`src/rtl/lv_pwm_intb_encode.sv`:
```
// lv_pwm_intb_encode
//
// Line-side scheduler for the shared PWM/INTB wire that feeds the low-voltage
// INTB decoder. The enabled interrupt sources are ORed into one desired INTB
// level. Each change of that level is sent as a coded low-pulse burst inside
// the gate wave: one pulse asserts INTB and three pulses release it. Outside
// a burst the wire carries the gate wave, delayed by one register.
//
// Ports:
//   i_clk            block clock
//   i_rst            asynchronous active-high reset
//   i_int_src        interrupt source levels, active high
//   i_int_en         per-source enable mask
//   i_pwm_gwave      gate wave, synchronous to i_clk
//   o_hv_pwm_intb_n  registered line output; high = no pulse
//   o_intb_sent      INTB level last fully transmitted (1 = asserted)
//   o_busy           high while a burst is in progress
//   o_burst_done     one-cycle pulse when a burst finishes
//   o_src_snap       masked sources captured when the burst started
//
// Decoder timing limits: 4 < PULSE_W < 12, GAP_W < 13, GUARD_W > 13.
module lv_pwm_intb_encode #(
  parameter int SRC_NUM = 4,
  parameter int PULSE_W = 8,
  parameter int GAP_W   = 8,
  parameter int GUARD_W = 16
) (
  input  logic               i_clk,
  input  logic               i_rst,
  input  logic [SRC_NUM-1:0] i_int_src,
  input  logic [SRC_NUM-1:0] i_int_en,
  input  logic               i_pwm_gwave,
  output logic               o_hv_pwm_intb_n,
  output logic               o_intb_sent,
  output logic               o_busy,
  output logic               o_burst_done,
  output logic [SRC_NUM-1:0] o_src_snap
);

  localparam int MAX_W = (PULSE_W > GAP_W) ?
                         ((PULSE_W > GUARD_W) ? PULSE_W : GUARD_W) :
                         ((GAP_W > GUARD_W) ? GAP_W : GUARD_W);
  localparam int TMR_W = $clog2(MAX_W + 1);

  localparam logic [TMR_W-1:0] PULSE_T = TMR_W'(PULSE_W);
  localparam logic [TMR_W-1:0] GAP_T   = TMR_W'(GAP_W);
  localparam logic [TMR_W-1:0] GUARD_T = TMR_W'(GUARD_W);
  localparam logic [TMR_W-1:0] TMR_ONE = TMR_W'(1);

  typedef enum logic [1:0] {
    IDLE     = 2'd0,
    PULSE_LO = 2'd1,
    PULSE_HI = 2'd2,
    GUARD    = 2'd3
  } state_t;

  state_t           state;
  logic [TMR_W-1:0] timer;
  logic [TMR_W-1:0] stable_cnt;
  logic [1:0]       pulse_left;
  logic             target;
  logic             desired;
  logic             start;

  assign desired = |(i_int_src & i_int_en);

  // The gate wave must also be high in the start cycle itself: a fall that
  // coincides with a level change would otherwise slip past the registered
  // stable count and cut the first pulse short on the decoder side.
  assign start = (desired != o_intb_sent) && (stable_cnt == GUARD_T) &&
                 i_pwm_gwave;

  assign o_busy = (state != IDLE);

  always_ff @(posedge i_clk or posedge i_rst) begin
    if (i_rst) begin
      state           <= IDLE;
      timer           <= '0;
      stable_cnt      <= '0;
      pulse_left      <= 2'd0;
      target          <= 1'b0;
      o_hv_pwm_intb_n <= 1'b1;
      o_intb_sent     <= 1'b0;
      o_burst_done    <= 1'b0;
      o_src_snap      <= '0;
    end else begin
      o_burst_done <= 1'b0;

      // Gate-wave high-stable counter runs in every state.
      if (!i_pwm_gwave) begin
        stable_cnt <= '0;
      end else if (stable_cnt != GUARD_T) begin
        stable_cnt <= stable_cnt + TMR_ONE;
      end

      case (state)
        IDLE: begin
          o_hv_pwm_intb_n <= i_pwm_gwave;
          if (start) begin
            state           <= PULSE_LO;
            timer           <= PULSE_T;
            pulse_left      <= desired ? 2'd1 : 2'd3;
            target          <= desired;
            o_src_snap      <= i_int_src & i_int_en;
            o_hv_pwm_intb_n <= 1'b0;
          end
        end

        // Timers count PULSE_W/GAP_W/GUARD_W down to 1, so each state
        // occupies exactly that many cycles; the line is set on entry.
        PULSE_LO: begin
          if (timer == TMR_ONE) begin
            pulse_left      <= pulse_left - 2'd1;
            o_hv_pwm_intb_n <= 1'b1;
            if (pulse_left == 2'd1) begin
              state <= GUARD;
              timer <= GUARD_T;
            end else begin
              state <= PULSE_HI;
              timer <= GAP_T;
            end
          end else begin
            timer <= timer - TMR_ONE;
          end
        end

        PULSE_HI: begin
          if (timer == TMR_ONE) begin
            state           <= PULSE_LO;
            timer           <= PULSE_T;
            o_hv_pwm_intb_n <= 1'b0;
          end else begin
            timer <= timer - TMR_ONE;
          end
        end

        GUARD: begin
          if (timer == TMR_ONE) begin
            state           <= IDLE;
            timer           <= '0;
            o_intb_sent     <= target;
            o_burst_done    <= 1'b1;
            o_hv_pwm_intb_n <= i_pwm_gwave;
          end else begin
            timer <= timer - TMR_ONE;
          end
        end

        default: begin
          state           <= IDLE;
          timer           <= '0;
          o_hv_pwm_intb_n <= 1'b1;
        end
      endcase
    end
  end

endmodule

```
`config.mk`:
```
export PLATFORM = ihp-sg13g2
export DESIGN_NAME = lv_pwm_intb_encode
export DESIGN_NICKNAME = d
export VERILOG_FILES = /design/src/rtl/lv_pwm_intb_encode.sv
export SDC_FILE = /design/constraint.sdc
export NUM_CORES = 1
export LEC_CHECK = 0
export ABC_CLOCK_PERIOD_IN_PS = 1300
export BUFFER_PORTS_ARGS = -buffer_cell sg13g2_buf_2
export CAP_MARGIN = 20
export CELL_PAD_IN_SITES_DETAIL_PLACEMENT = 2
export CELL_PAD_IN_SITES_GLOBAL_PLACEMENT = 2
export CORE_ASPECT_RATIO = 0.7
export CORE_MARGIN = 17
export CORE_UTILIZATION = 38
export CTS_CLUSTER_SIZE = 5
export DETAILED_ROUTE_END_ITERATION = 8
export GPL_TIMING_DRIVEN = 0
export HOLD_SLACK_MARGIN = 0.05
export PLACE_DENSITY_LB_ADDON = 0.05
export SYNTH_ARGS = -nofsm -noshare
export SYNTH_HDL_FRONTEND = slang
export SYNTH_SLANG_ARGS = --single-unit
```
`constraint.sdc`:
```
create_clock -name i_clk -period 1.3 [get_ports i_clk]
set_input_delay 0.065 -clock i_clk [delete_from_list [all_inputs] [get_ports i_clk]]
set_output_delay 0.065 -clock i_clk [all_outputs]
set_load 0.05 [all_outputs]
```
* Yosys cells after proc, flatten, opt, wreduce, memory -nomap -nowiden
Cells that the tools add are included.
Word-level totals: register bits after elaboration 22, input port bits 11, output and inout port bits 8, logic and storage cells 62
Cells by class: equal/unequal tests 13, multiplexer cells 25, bitwise gates (word level) 1, add/sub/neg operators 3, reduce and logical (&&, ||, !) cells 11
Operators with widths (number):
- $mux 5 | 7
- $pmux 5 s4 | 1
- $mux 2 | 7
- $ne 2x2->1 const B | 4
- $pmux 2 s4 | 1
- $mux 1 | 7
- $reduce_and 3->1 | 2
- $add 5x1->5 const B | 1
- $eq 5x1->1 const B | 1
- $eq 5x5->1 const B | 1
- $ne 5x5->1 const B | 1
- $sub 5x1->5 const B | 1
- $and 4x4->4 | 1
- $eq 2x1->1 const B | 2
- $eq 2x2->1 const B | 2
- $pmux 1 s4 | 1
- $pmux 2 s2 | 1
- $reduce_and 2->1 | 2
- $reduce_and 4->1 | 1
- $reduce_bool 2->1 | 2
- $reduce_or 4->1 | 1
- $logic_and 1x1->1 | 2
- $logic_not 2->1 | 1
- $ne 2x1->1 const B | 1
- other kinds (2) | 2

* Depth between registers and ports, before layout
Gate-level depths: netlist of the first run.
depth in word-level cells 7, mapped depth 6

* Worst setup path before layout of the first run
No wires, ideal clock.
path type register to register, from register o_intb_sent, to register o_src_snap[0], arrival 0.906 ns, setup slack 0.271 ns, setup time 0.123 ns, period minus slack after synthesis 1.029 ns, cell stages (with the launch flop) 6, required time 1.177 ns, path through dfrbpq_1 > inv_1 > a21o_1 > nand3_1 > buf_4 > mux2_1
On the way: word-level cells in the longest chain between the ends 4
RTL lines:
- from (decl) | RTL line 34 | output logic o_intb_sent,
- from (signal assigned) | RTL line 141 | o_intb_sent <= target;
- $ne 1x1->1 | RTL line 70 | assign start = (desired != o_intb_sent) && (stable_cnt == GUARD_T) &&
- $logic_and 1x1->1 (2 in series) | RTL line 70
- $reduce_and 2->1 (no source line)
- to (signal assigned) | RTL line 104 | o_src_snap <= i_int_src & i_int_en;
- to (decl) | RTL line 37 | output logic [SRC_NUM-1:0] o_src_snap
No other way between the ends. A chain may end at the register's enable or synchronous reset.

* Worst setup path in the final report of the first run
from register stable_cnt[2], to register state[0]
On the way: word-level cells in the longest chain between the ends 5
RTL lines:
- from (decl) | RTL line 59 | logic [TMR_W-1:0] stable_cnt;
- from (signal assigned) | RTL line 93 | stable_cnt <= stable_cnt + TMR_ONE;
- $eq 5x5->1 | RTL line 70
- $logic_and 1x1->1 (2 in series) | RTL line 70
- $ne 2x2->1 (no source line)
- $reduce_and 4->1 (no source line)
- to (signal assigned) | RTL line 77 | state <= IDLE;
- to (signal assigned) | RTL line 100 | state <= PULSE_LO;
- to (signal assigned) | RTL line 116 | state <= GUARD;
- to (decl) | RTL line 57 | state_t state;
No other way between the ends.

==> flow_summary.json, run 1 <==
{
  "status": "complete, no violations",
  "syn_inst": 127,
  "crit_chain": "or2_2 -> or3_1 -> a221oi_1 -> and3_1",
  "antenna_found_initial": 0,
  "htreeDepth": 2,
  "pre_cts_slack_ps": 89.5,
  "synthTopCellsByCount": "dfrbpq_1 (22), and2_1 (11), nor2_1 (9), nor3_1 (9)",
  "taps": 0,
  "cp.buffers_inverters": 0,
  "cts_tree": "done",
  "fin_ws_ps": 85.1,
  "max_stage_delay_ps": 350,
  "ys.flop_type": "dfrbpq_1",
  "num_vias": 1019,
  "yosysWarningCount": 1,
  "worstMarginPinSlew_ps": 392,
  "clockRootBuffer": "buf_4",
  "grt_overflow": 0,
  "layout-drive-gt1-share_pct": 20.3,
  "min_period_over_period_pct": 93.5,
  "reg2reg_depth": 4,
  "slew_viol_final": 0,
  "synth.avg_cell_area_um2": 17.0,
  "die_w_um": 124,
  "antenna_cells": 0,
  "yosysMostFrequentCell": "dfrbpq_1",
  "drt_wl_total_um": 4240,
  "hold_path_class": "in -> reg",
  "drt-initial-drc-count": 35,
  "initial_core_util_pct": 39.8,
  "ios": 19,
  "criticalPathCategory": "reg -> reg",
  "critPathCaptureType": "flop",
  "via_per_inst": 6.45,
  "clk_path_buf_depth": 2,
  "die_y_um": 97.1,
  "dieArea_um2": 12100,
  "grt_usage_pct": 5.22,
  "maxCapViolations": 0,
  "ir_worst_vdd_mv": 3.97,
  "maxSlewHeadroom_pct": 84.3,
  "drv_fanout": 0,
  "holdPathEnd": "stable_cnt[1]",
  "clkLatencyLatePin_ps": 190,
  "r2r-end": "state[0]",
  "finalSetupTns_ps": 0,
  "clkTransAtPathRegs_ps": 40,
  "synth.cell_area_um2": 2160,
  "r2r_slack_ps": 90,
  "worstReg2RegStart": "stable_cnt[2]",
  "clock-sinks": 22,
  "dr.pass1.iters": 4,
  "place.gp.congestion": 0.453,
  "crit_start": "stable_cnt[2]",
  "leakage_uw": 0.194,
  "ys_seq_area_share_pct": 49.9,
  "ys_seq_elements": 22,
  "setup_viol": 0,
  "core_area_um2": 5430,
  "grt_pass1_vias": 1088,
  "powerDensity_nw_per_um2": 528,
  "post-synth-top-area-fraction_pct": 49.9,
  "skew_ps": 1.82,
  "rows": 16,
  "dr_wl_metal4_um": 93,
  "start_kind": "flop",
  "hold_viol_final": 0,
  "grt_pass1_wl_um": 6970,
  "holdBufCountCts": 0,
  "metal2_length_um": 2260,
  "worstPathRequired_ps": 1370,
  "drc": 0,
  "rsz0062_at_grt": "no",
  "synth_nets": 138,
  "hpwl_um": 3340,
  "synth_area_leaders": "dfrbpq_1 (50%), mux2_1 (5.0%), and2_1 (4.6%)",
  "crit_slowest_cell": "a221oi_1",
  "wire_per_inst_um": 26.9,
  "hold_start": "i_pwm_gwave",
  "period_minus_slack_ps": 1210,
  "port_buffers": 18,
  "metal3_length_um": 1890,
  "min_path_cells": 2,
  "flow.area_growth_from_synthesis_pct": 13.4,
  "cts_made_buffers": 5,
  "yosysUniqueCellTypes": 32,
  "crit_family": "simple AND/OR/NAND/NOR gates",
  "nets": 169,
  "antenna_left": 0,
  "fmax_ghz": 0.823,
  "yosys.area.top_type": "dfrbpq_1",
  "crit_fanout": 5,
  "crit_arrival_ps": 1290,
  "grt_max_degree": 9
}
## sequential cells by signal, indices dropped and copies added, names as in the netlist
register         cells
stable_cnt           5
timer                5
o_src_snap           4
pulse_left           2
state                2
o_burst_done         1
o_hv_pwm_intb_n      1
o_intb_sent          1
target               1
## layer usage
metal / global-route usage, % / share of wire, % / up-vias
Metal5: 0 / 0 / -
Metal4: 0 / 2.2 / 0
Metal3: 8.05 / 45 / 13
Metal2: 13.6 / 53 / 480
Metal1: - / - / 526
## repair_timing
action,CTS,global route
hold endpoints to repair,0,0
endpoints found under the setup margin,0,2
resized for setup,0,0
setup buffers,0,3
## area by class of cell
cell class | count | area (µm²)
Timing Repair Buffer | 24 | 207
Buffer | 2 | 21.8
Sequential cell | 22 | 1080
Inverter | 9 | 54.4
Multi-Input combinational cell | 94 | 1010
Fill cell | 356 | 2980
Clock buffer | 5 | 72.6
Clock inverter | 2 | 10.9
## cell usage in the layout, fill, tap and decap left out, types with 6 or more instances in the layout
cell | netlist | routed
nor2_1 | 9 | 9
mux2_1 | 6 | 6
buf_1 | 1 | 7
nand2_1 | 6 | 6
inv_1 | 8 | 10
dfrbpq_1 | 22 | 22
buf_2 | 0 | 18
nand3_1 | 6 | 6
and2_1 | 11 | 11
buf_4 | 1 | 6
nor3_1 | 9 | 9
a21oi_1 | 8 | 8
## power breakdown
part,switching (µW),internal (µW)
clock network,153,146
logic,43.4,33.2
registers,10.5,906
total,207,1090
## worst max-delay path by stage
stage                         end  slack (ps)  cells past startpoint
floorplan           o_src_snap[0]         270                      5
global placement         state[0]         100                      4
detailed placement       state[0]          90                      4
CTS                      state[0]          80                      4
global route             state[0]           3                      4
finish                   state[0]          90                      4
## cell families after synthesis
| family | count (synthesis) | share of synthesized area [%] |
|---|---|---|
| XOR/XNOR | 6 | 4.03 |
| buffers and inverters | 11 | 3.53 |
| flip-flops | 22 | 49.9 |
| AND/OR/NAND/NOR | 63 | 28.5 |
| multiplexers | 6 | 5.04 |
| AO/OA/AOI/OAI | 19 | 8.98 |
## stage by stage
step / instance area (µm²) / hold slack (ps) / power, µW / util (%) / cells
2_1_floorplan: 2160 / 152 / 974 / - / 127
3_3_place_gp: 2320 / 282 / 999 / 42.8 / 145
3_5_place_dp: 2350 / 284 / 1010 / 43.2 / 148
4_1_cts: 2430 / 78.0 / 1300 / 44.8 / 155
5_1_grt: 2450 / 71.4 / 1330 / 45.2 / 158
6_report: 2450 / 76.4 / 1290 / 45.2 / 158
(Power assumes the default switching activity.)
==> inputs of run 2 (changes only) <==
Settings changed: ABC_AREA set to 1, CORE_UTILIZATION 38 to 36.
==> run 2 against run 1 <==
Die area fell by 0.38%. Register-to-register slack about the same. Global-route usage up 0.078 points. Wire length decreased by 3.3%. Non-clock buffer count up 4. Highest routed layer unchanged.
==> flow_summary.json, run 2 <==
{
  "num_vias": 939,
  "place.gp.congestion": 0.467,
  "initial_core_util_pct": 37.7,
  "worstReg2RegStart": "stable_cnt[0]",
  "r2r_slack_ps": 100,
  "via_per_inst": 5.49,
  "ys_seq_elements": 22,
  "dr.pass1.iters": 4,
  "mostFrequentLayoutCell": "nand2_1",
  "cp.buffers_inverters": 4,
  "crit_arrival_ps": 1290,
  "synth.cell_area_um2": 2040,
  "clkLatencyLatePin_ps": 190,
  "worstMarginPinSlew_ps": 271,
  "synth.avg_cell_area_um2": 15.1,
  "powerDensity_nw_per_um2": 525,
  "comb_power_share_pct": 4.2,
  "yosysMostFrequentCell": "nand2_1",
  "ios": 19,
  "grt_pass1_wl_um": 6770,
  "drt-initial-drc-count": 43,
  "min_path_cells": 2,
  "holdPathEnd": "stable_cnt[1]",
  "grt_overflow": 0,
  "maxCapViolations": 0,
  "finalCoreUtilization_pct": 44.6,
  "period_minus_slack_ps": 1240,
  "yosysUniqueCellTypes": 22,
  "synth_nets": 146,
  "cts_tree": "done",
  "synth_area_leaders": "dfrbpq_1 (53%), nand2_1 (11%), o21ai_1 (6.7%)",
  "ir_worst_vdd_mv": 4.61,
  "hpwl_um": 3100,
  "clk_path_buf_depth": 2,
  "flow.area_growth_from_synthesis_pct": 18.4,
  "yosys.area.top_type": "dfrbpq_1",
  "rows": 16,
  "r2r-end": "o_src_snap[0]",
  "reg2reg_depth": 8,
  "metal3_length_um": 1890,
  "criticalPathCategory": "in -> reg",
  "min_period_over_period_pct": 95.3,
  "multi_input_area_um2": 800,
  "crit_family": "buffers and inverters",
  "clockRootBuffer": "buf_4",
  "syn_inst": 135,
  "skew_ps": 3.16,
  "crit_slowest_cell": "dlygate4sd3_1",
  "drv_fanout": 0,
  "die_y_um": 96.9,
  "hold_viol_final": 0,
  "antenna_cells": 0,
  "yosysWarningCount": 1,
  "grt_pass1_vias": 1107,
  "p_sw_uw": 194,
  "p_clk_share_pct": 24.4,
  "fmax_ghz": 0.807,
  "critPathCaptureType": "flop",
  "antenna_left": 0,
  "taps": 0,
  "crit_fanout": 8,
  "metal2_length_um": 2190,
  "antenna_found_initial": 0,
  "maxSlewHeadroom_pct": 89.2,
  "drc": 0,
  "drt_wl_total_um": 4100,
  "mostFrequentLayoutCells": "nand2_1 (31), dfrbpq_1 (22), inv_1 (21)",
  "fillers": 379,
  "dieArea_um2": 12000,
  "core_area_um2": 5400,
  "switching_share_pct": 15.3,
  "cts_made_buffers": 5,
  "port_buffers": 18,
  "dr_wl_metal4_um": 21,
  "leakage_uw": 0.191,
  "critical_path_cell_count": 10,
  "reg_top3": "stable_cnt (5), timer (5), o_src_snap (4)",
  "grt_usage_pct": 5.30,
  "whs_ps": 56.4,
  "p_seq_share_pct": 71.4,
  "power.total_uw": 1260,
  "internal-power_uw": 1070,
  "grt_max_degree": 9,
  "clkTransAtPathRegs_ps": 50,
  "post-synth-top-area-fraction_pct": 52.9,
  "nets": 182,
  "rsz0062_at_grt": "no",
  "htreeDepth": 2,
  "hold_start": "i_pwm_gwave",
  "status": "complete, no violations",
  "die_w_um": 124,
  "ff_latch_area_um2": 1080,
  "slew_viol_final": 0,
  "ys_seq_area_share_pct": 52.9,
  "max_stage_delay_ps": 370,
  "clock-sinks": 22,
  "worstPathRequired_ps": 1350,
  "setup_viol": 0,
  "start_kind": "primary input",
  "wire_per_inst_um": 24.0,
  "hold_path_class": "in -> reg",
  "layout-drive-gt1-share_pct": 24.0,
  "synthTopCellsByCount": "nand2_1 (31), dfrbpq_1 (22), inv_1 (19)",
  "ys.flop_type": "dfrbpq_1",
  "crit_chain": "dlygate4sd3_1 -> buf_2 -> nand2_2 -> nand2_1 -> or2_1 -> nand2_2 -> nand3_1 -> buf_4 -> buf_2 -> o21ai_1"
}
-- run 2: changes by cell type after synthesis, sizes merged, moves of 4 or more --
| cell | delta |
|---|---|
| a22oi | -4 |
| mux2 | -6 |
| or4 | -4 |
| and2 | -11 |
| nand2 | +30 |
| nand2b | -5 |
| o21ai | +11 |
| inv | +14 |
-- run 2: stage by stage --
| step | setup slack, ps | TNS [ps] | std cells | instance area, µm² |
|---|---|---|---|---|
| CTS | 11.7 | 0 | 169 | 2380 |
| global route | 1.37 | 0 | 171 | 2410 |
| floorplan | 321 | 0 | 135 | 2040 |
| finish | 60.5 | 0 | 171 | 2410 |
| global placement | 164 | 0 | 153 | 2200 |
| detailed placement | -50.1 | -68.5 | 157 | 2230 |
-- run 2: timing repair --
action                                 4_1_cts  5_1_grt
endpoints found under the hold margin        2        1
setup buffers                                1        1
hold buffers                                 4        1
gates resized for setup                      0        1
setup endpoints to repair                    5        5
pin swaps                                    1        0
-- run 2: power by group through the flow --
stage | combinational [µW] | clock (µW) | sequential, µW
detailed placement | 44.2 | 0 | 914
finish | 53.0 | 308 | 903
CTS | 51.9 | 322 | 903
global route | 59.1 | 352 | 902
floorplan | 23.8 | 0 | 914
global placement | 40.5 | 0 | 915
-- run 2: area by class of cell --
type	count	share of cell area, %
Buffer	1	0.602
Multi-Input combinational cell	89	33.2
Timing Repair Buffer	29	12.0
Clock buffer	5	3.01
Clock inverter	2	0.452
Sequential cell	22	44.7
Inverter	23	5.95
-- run 2: worst max-delay path by stage --
stage / from / endpoint
6_report: i_int_src[1] / o_src_snap[0]
5_1_grt: i_int_src[2] / pulse_left[0]
4_1_cts: i_int_src[3] / o_src_snap[0]
3_5_place_dp: stable_cnt[0] / o_src_snap[0]
2_1_floorplan: o_intb_sent / target
3_3_place_gp: stable_cnt[0] / o_src_snap[0]
-- run 2: cells by family (layout without fill, tap and decap cells) --
| kind of cell | Yosys count | after routing | synth area share (%) |
|---|---|---|---|
| and+or+nand+nor | 67 | 67 | 28.7 |
| DFF | 22 | 22 | 52.9 |
| xor gates and xnor gates | 2 | 2 | 1.43 |
| buffers and inverters | 24 | 60 | 7.75 |
| AOI/OAI and AO/OA | 20 | 20 | 9.18 |
-- run 2: routing by layer --
metal	vias to the layer above	global-route usage (%)	part of all wire (%)
Metal5	-	0	0
Metal4	0	0	0.51
Metal3	4	8.81	46
Metal2	418	13.0	53
Metal1	517	-	-
-- run 2: worst reg2reg max path, stage by stage, from the launching register on --
cell      delay [ps]
dfrbpq_1         220
inv_4             30
nand2_2           50
nor3_2           120
nor2b_2          140
nand3_1          130
buf_4            120
buf_2            120
o21ai_1          130
==> inputs of run 3 (changes only) <==
Settings changed: ABC_CLOCK_PERIOD_IN_PS 1300 to 1400, BUFFER_PORTS_ARGS -buffer_cell sg13g2_buf_2 to unset, CORE_ASPECT_RATIO 0.7 to unset, CORE_UTILIZATION 36 to 39, DONT_BUFFER_PORTS set to 1.
Clock period 1.3 ns to 1.4 ns, I/O delays scaled along.
==> run 3 against run 2 <==
Sequential share of layout area is 2.1 points higher. Hold slack better by 200 ps. Critical path type unchanged. Largest cell class unchanged. Sequential power is 7.1% lower. First-iteration DRC count is 67% lower. Largest power group unchanged. Clock skew is 1.0 ps lower. Power is 8.0% lower. Count of clock-buffer cells in the layout stayed put. Cell area is 4.4% lower. Final cell count is 8.8% lower. Wire length is 7.1% lower. Core utilization is 2.7 points higher.
==> flow_summary.json, run 3 (synthesized netlist as in run 2, its figures left out) <==
{
  "grt_overflow": 0,
  "mostFrequentLayoutCell": "nand2_1",
  "grt_pass1_vias": 1008,
  "antenna_found_initial": 0,
  "grt_pass1_wl_um": 6340,
  "p_sw_uw": 170,
  "hold_path_class": "in -> reg",
  "dr.pass1.iters": 4,
  "clk_path_buf_depth": 2,
  "drv_fanout": 0,
  "clockRootBuffer": "buf_4",
  "grt_max_degree": 9,
  "taps": 0,
  "maxSlewHeadroom_pct": 88.7,
  "nets": 167,
  "min_period_over_period_pct": 90.6,
  "drt_wl_total_um": 3810,
  "ios": 19,
  "p_clk_share_pct": 23.8,
  "drc": 0,
  "mostFrequentLayoutCells": "nand2_1 (31), dfrbpq_1 (22), inv_1 (21)",
  "clock-sinks": 22,
  "maxCapViolations": 0,
  "rows": 18,
  "skew_ps": 2.16,
  "whs_ps": 259,
  "p_seq_share_pct": 72.1,
  "cts_made_buffers": 5,
  "ir_worst_vdd_mv": 6.76,
  "setup_viol": 0,
  "grt_usage_pct": 5.26,
  "initial_core_util_pct": 41.8,
  "core_area_um2": 4870,
  "postPlaceCellArea_um2": 2060,
  "reg_top3": "stable_cnt (5), timer (5), o_src_snap (4)",
  "critPathCaptureType": "flop",
  "cts_tree": "done",
  "finalInstanceArea_um2": 2300,
  "fmax_ghz": 0.789,
  "drt-initial-drc-count": 14,
  "hpwl_um": 2810,
  "fillers": 322,
  "hold_viol_final": 0,
  "crit_arrival_ps": 1340,
  "finalCoreUtilization_pct": 47.3,
  "period_minus_slack_ps": 1270,
  "wire_per_inst_um": 24.4,
  "place.gp.congestion": 0.489,
  "status": "complete, no violations",
  "port_buffers": 0,
  "leakage_uw": 0.167,
  "flow.area_growth_from_synthesis_pct": 13.1,
  "start_kind": "primary input",
  "worstPathRequired_ps": 1470,
  "criticalPathCategory": "in -> reg",
  "die_w_um": 106,
  "clkLatencyLatePin_ps": 190,
  "antenna_left": 0,
  "crit_fanout": 8,
  "worstMarginPinSlew_ps": 283,
  "slew_viol_final": 0,
  "dieArea_um2": 11300,
  "antenna_cells": 0,
  "via_per_inst": 5.82,
  "powerDensity_nw_per_um2": 505,
  "htreeDepth": 2,
  "num_vias": 908,
  "finalSetupTns_ps": 0,
  "layout-drive-gt1-share_pct": 14.1,
  "rsz0062_at_grt": "no",
  "comb_power_share_pct": 4.1,
  "internal-power_uw": 993,
  "switching_share_pct": 14.6,
  "clkTransAtPathRegs_ps": 40,
  "die_y_um": 106
}
run 3: changes by cell type in the layout (fill, tap and decap cells not counted), sizes merged:
| cell | change |
|---|---|
| buf | -19 |
| dlygate4sd3 | +4 |
run 3: layout make-up:
cell class | instances | area [µm²] | share of cell area (%)
sequential | 22 | 1080 | 46.8
multi-input combinational | 89 | 800 | 34.8
timing repair buffer | 14 | 183 | 7.96
inverter | 23 | 143 | 6.23
clock buffer | 5 | 72.6 | 3.15
buffer | 1 | 14.5 | 0.630
clock inverter | 2 | 10.9 | 0.473
run 3: final timing paths:
kind	start	end	slack, ps	cells after the start
min in group asynchronous	i_rst	state[1]	280	2
setup reg to reg	o_intb_sent	o_src_snap[0]	200	7
hold / removal	i_int_en[1]	target	260	5
hold reg to reg	pulse_left[1]	pulse_left[1]	300	2
setup / recovery	i_pwm_gwave	o_src_snap[0]	130	9
max in group asynchronous	i_rst	stable_cnt[4]	820	3
run 3: layer usage:
| layer | track usage (%) | vias to the layer above | routed length [µm] |
|---|---|---|---|
| Metal1 | - | 484 | - |
| Metal3 | 8.14 | 6 | 1650 |
| Metal4 | 0.130 | 0 | 36 |
| Metal5 | 0 | - | 0 |
| Metal2 | 13.4 | 418 | 2130 |
run 3: power groups by stage:
| stage | clock network (µW) | registers (µW) | logic, µW |
|---|---|---|---|
| floorplan | 0 | 848 | 22.1 |
| global placement | 0 | 849 | 27.3 |
| detailed placement | 0 | 849 | 30.8 |
| CTS | 288 | 838 | 47.4 |
| global route | 316 | 838 | 53.2 |
| finish | 277 | 839 | 47.5 |
run 3: worst max-delay path: stages:
cell,delay (ps)
dlygate4sd3_1,400
nand2_2,90
nor3_2,130
nor2b_2,140
nand3_1,110
buf_4,110
buf_1,150
nand2_1,80
o21ai_1,60
run 3: what timing repair did:
action	4_1_cts	5_1_grt
hold buffers	9	0
setup endpoints to repair	0	4
gates resized for setup	0	0
setup buffers	0	1
endpoints found under the hold margin	9	0
run 3: metrics by stage:
step | total power [µW] | cells | setup slack [ps]
6_report | 1160 | 156 | 132
5_1_grt | 1210 | 156 | 30.2
4_1_cts | 1170 | 155 | 29.9
3_5_place_dp | 880 | 139 | 101
3_3_place_gp | 876 | 135 | 265
2_1_floorplan | 870 | 135 | 421
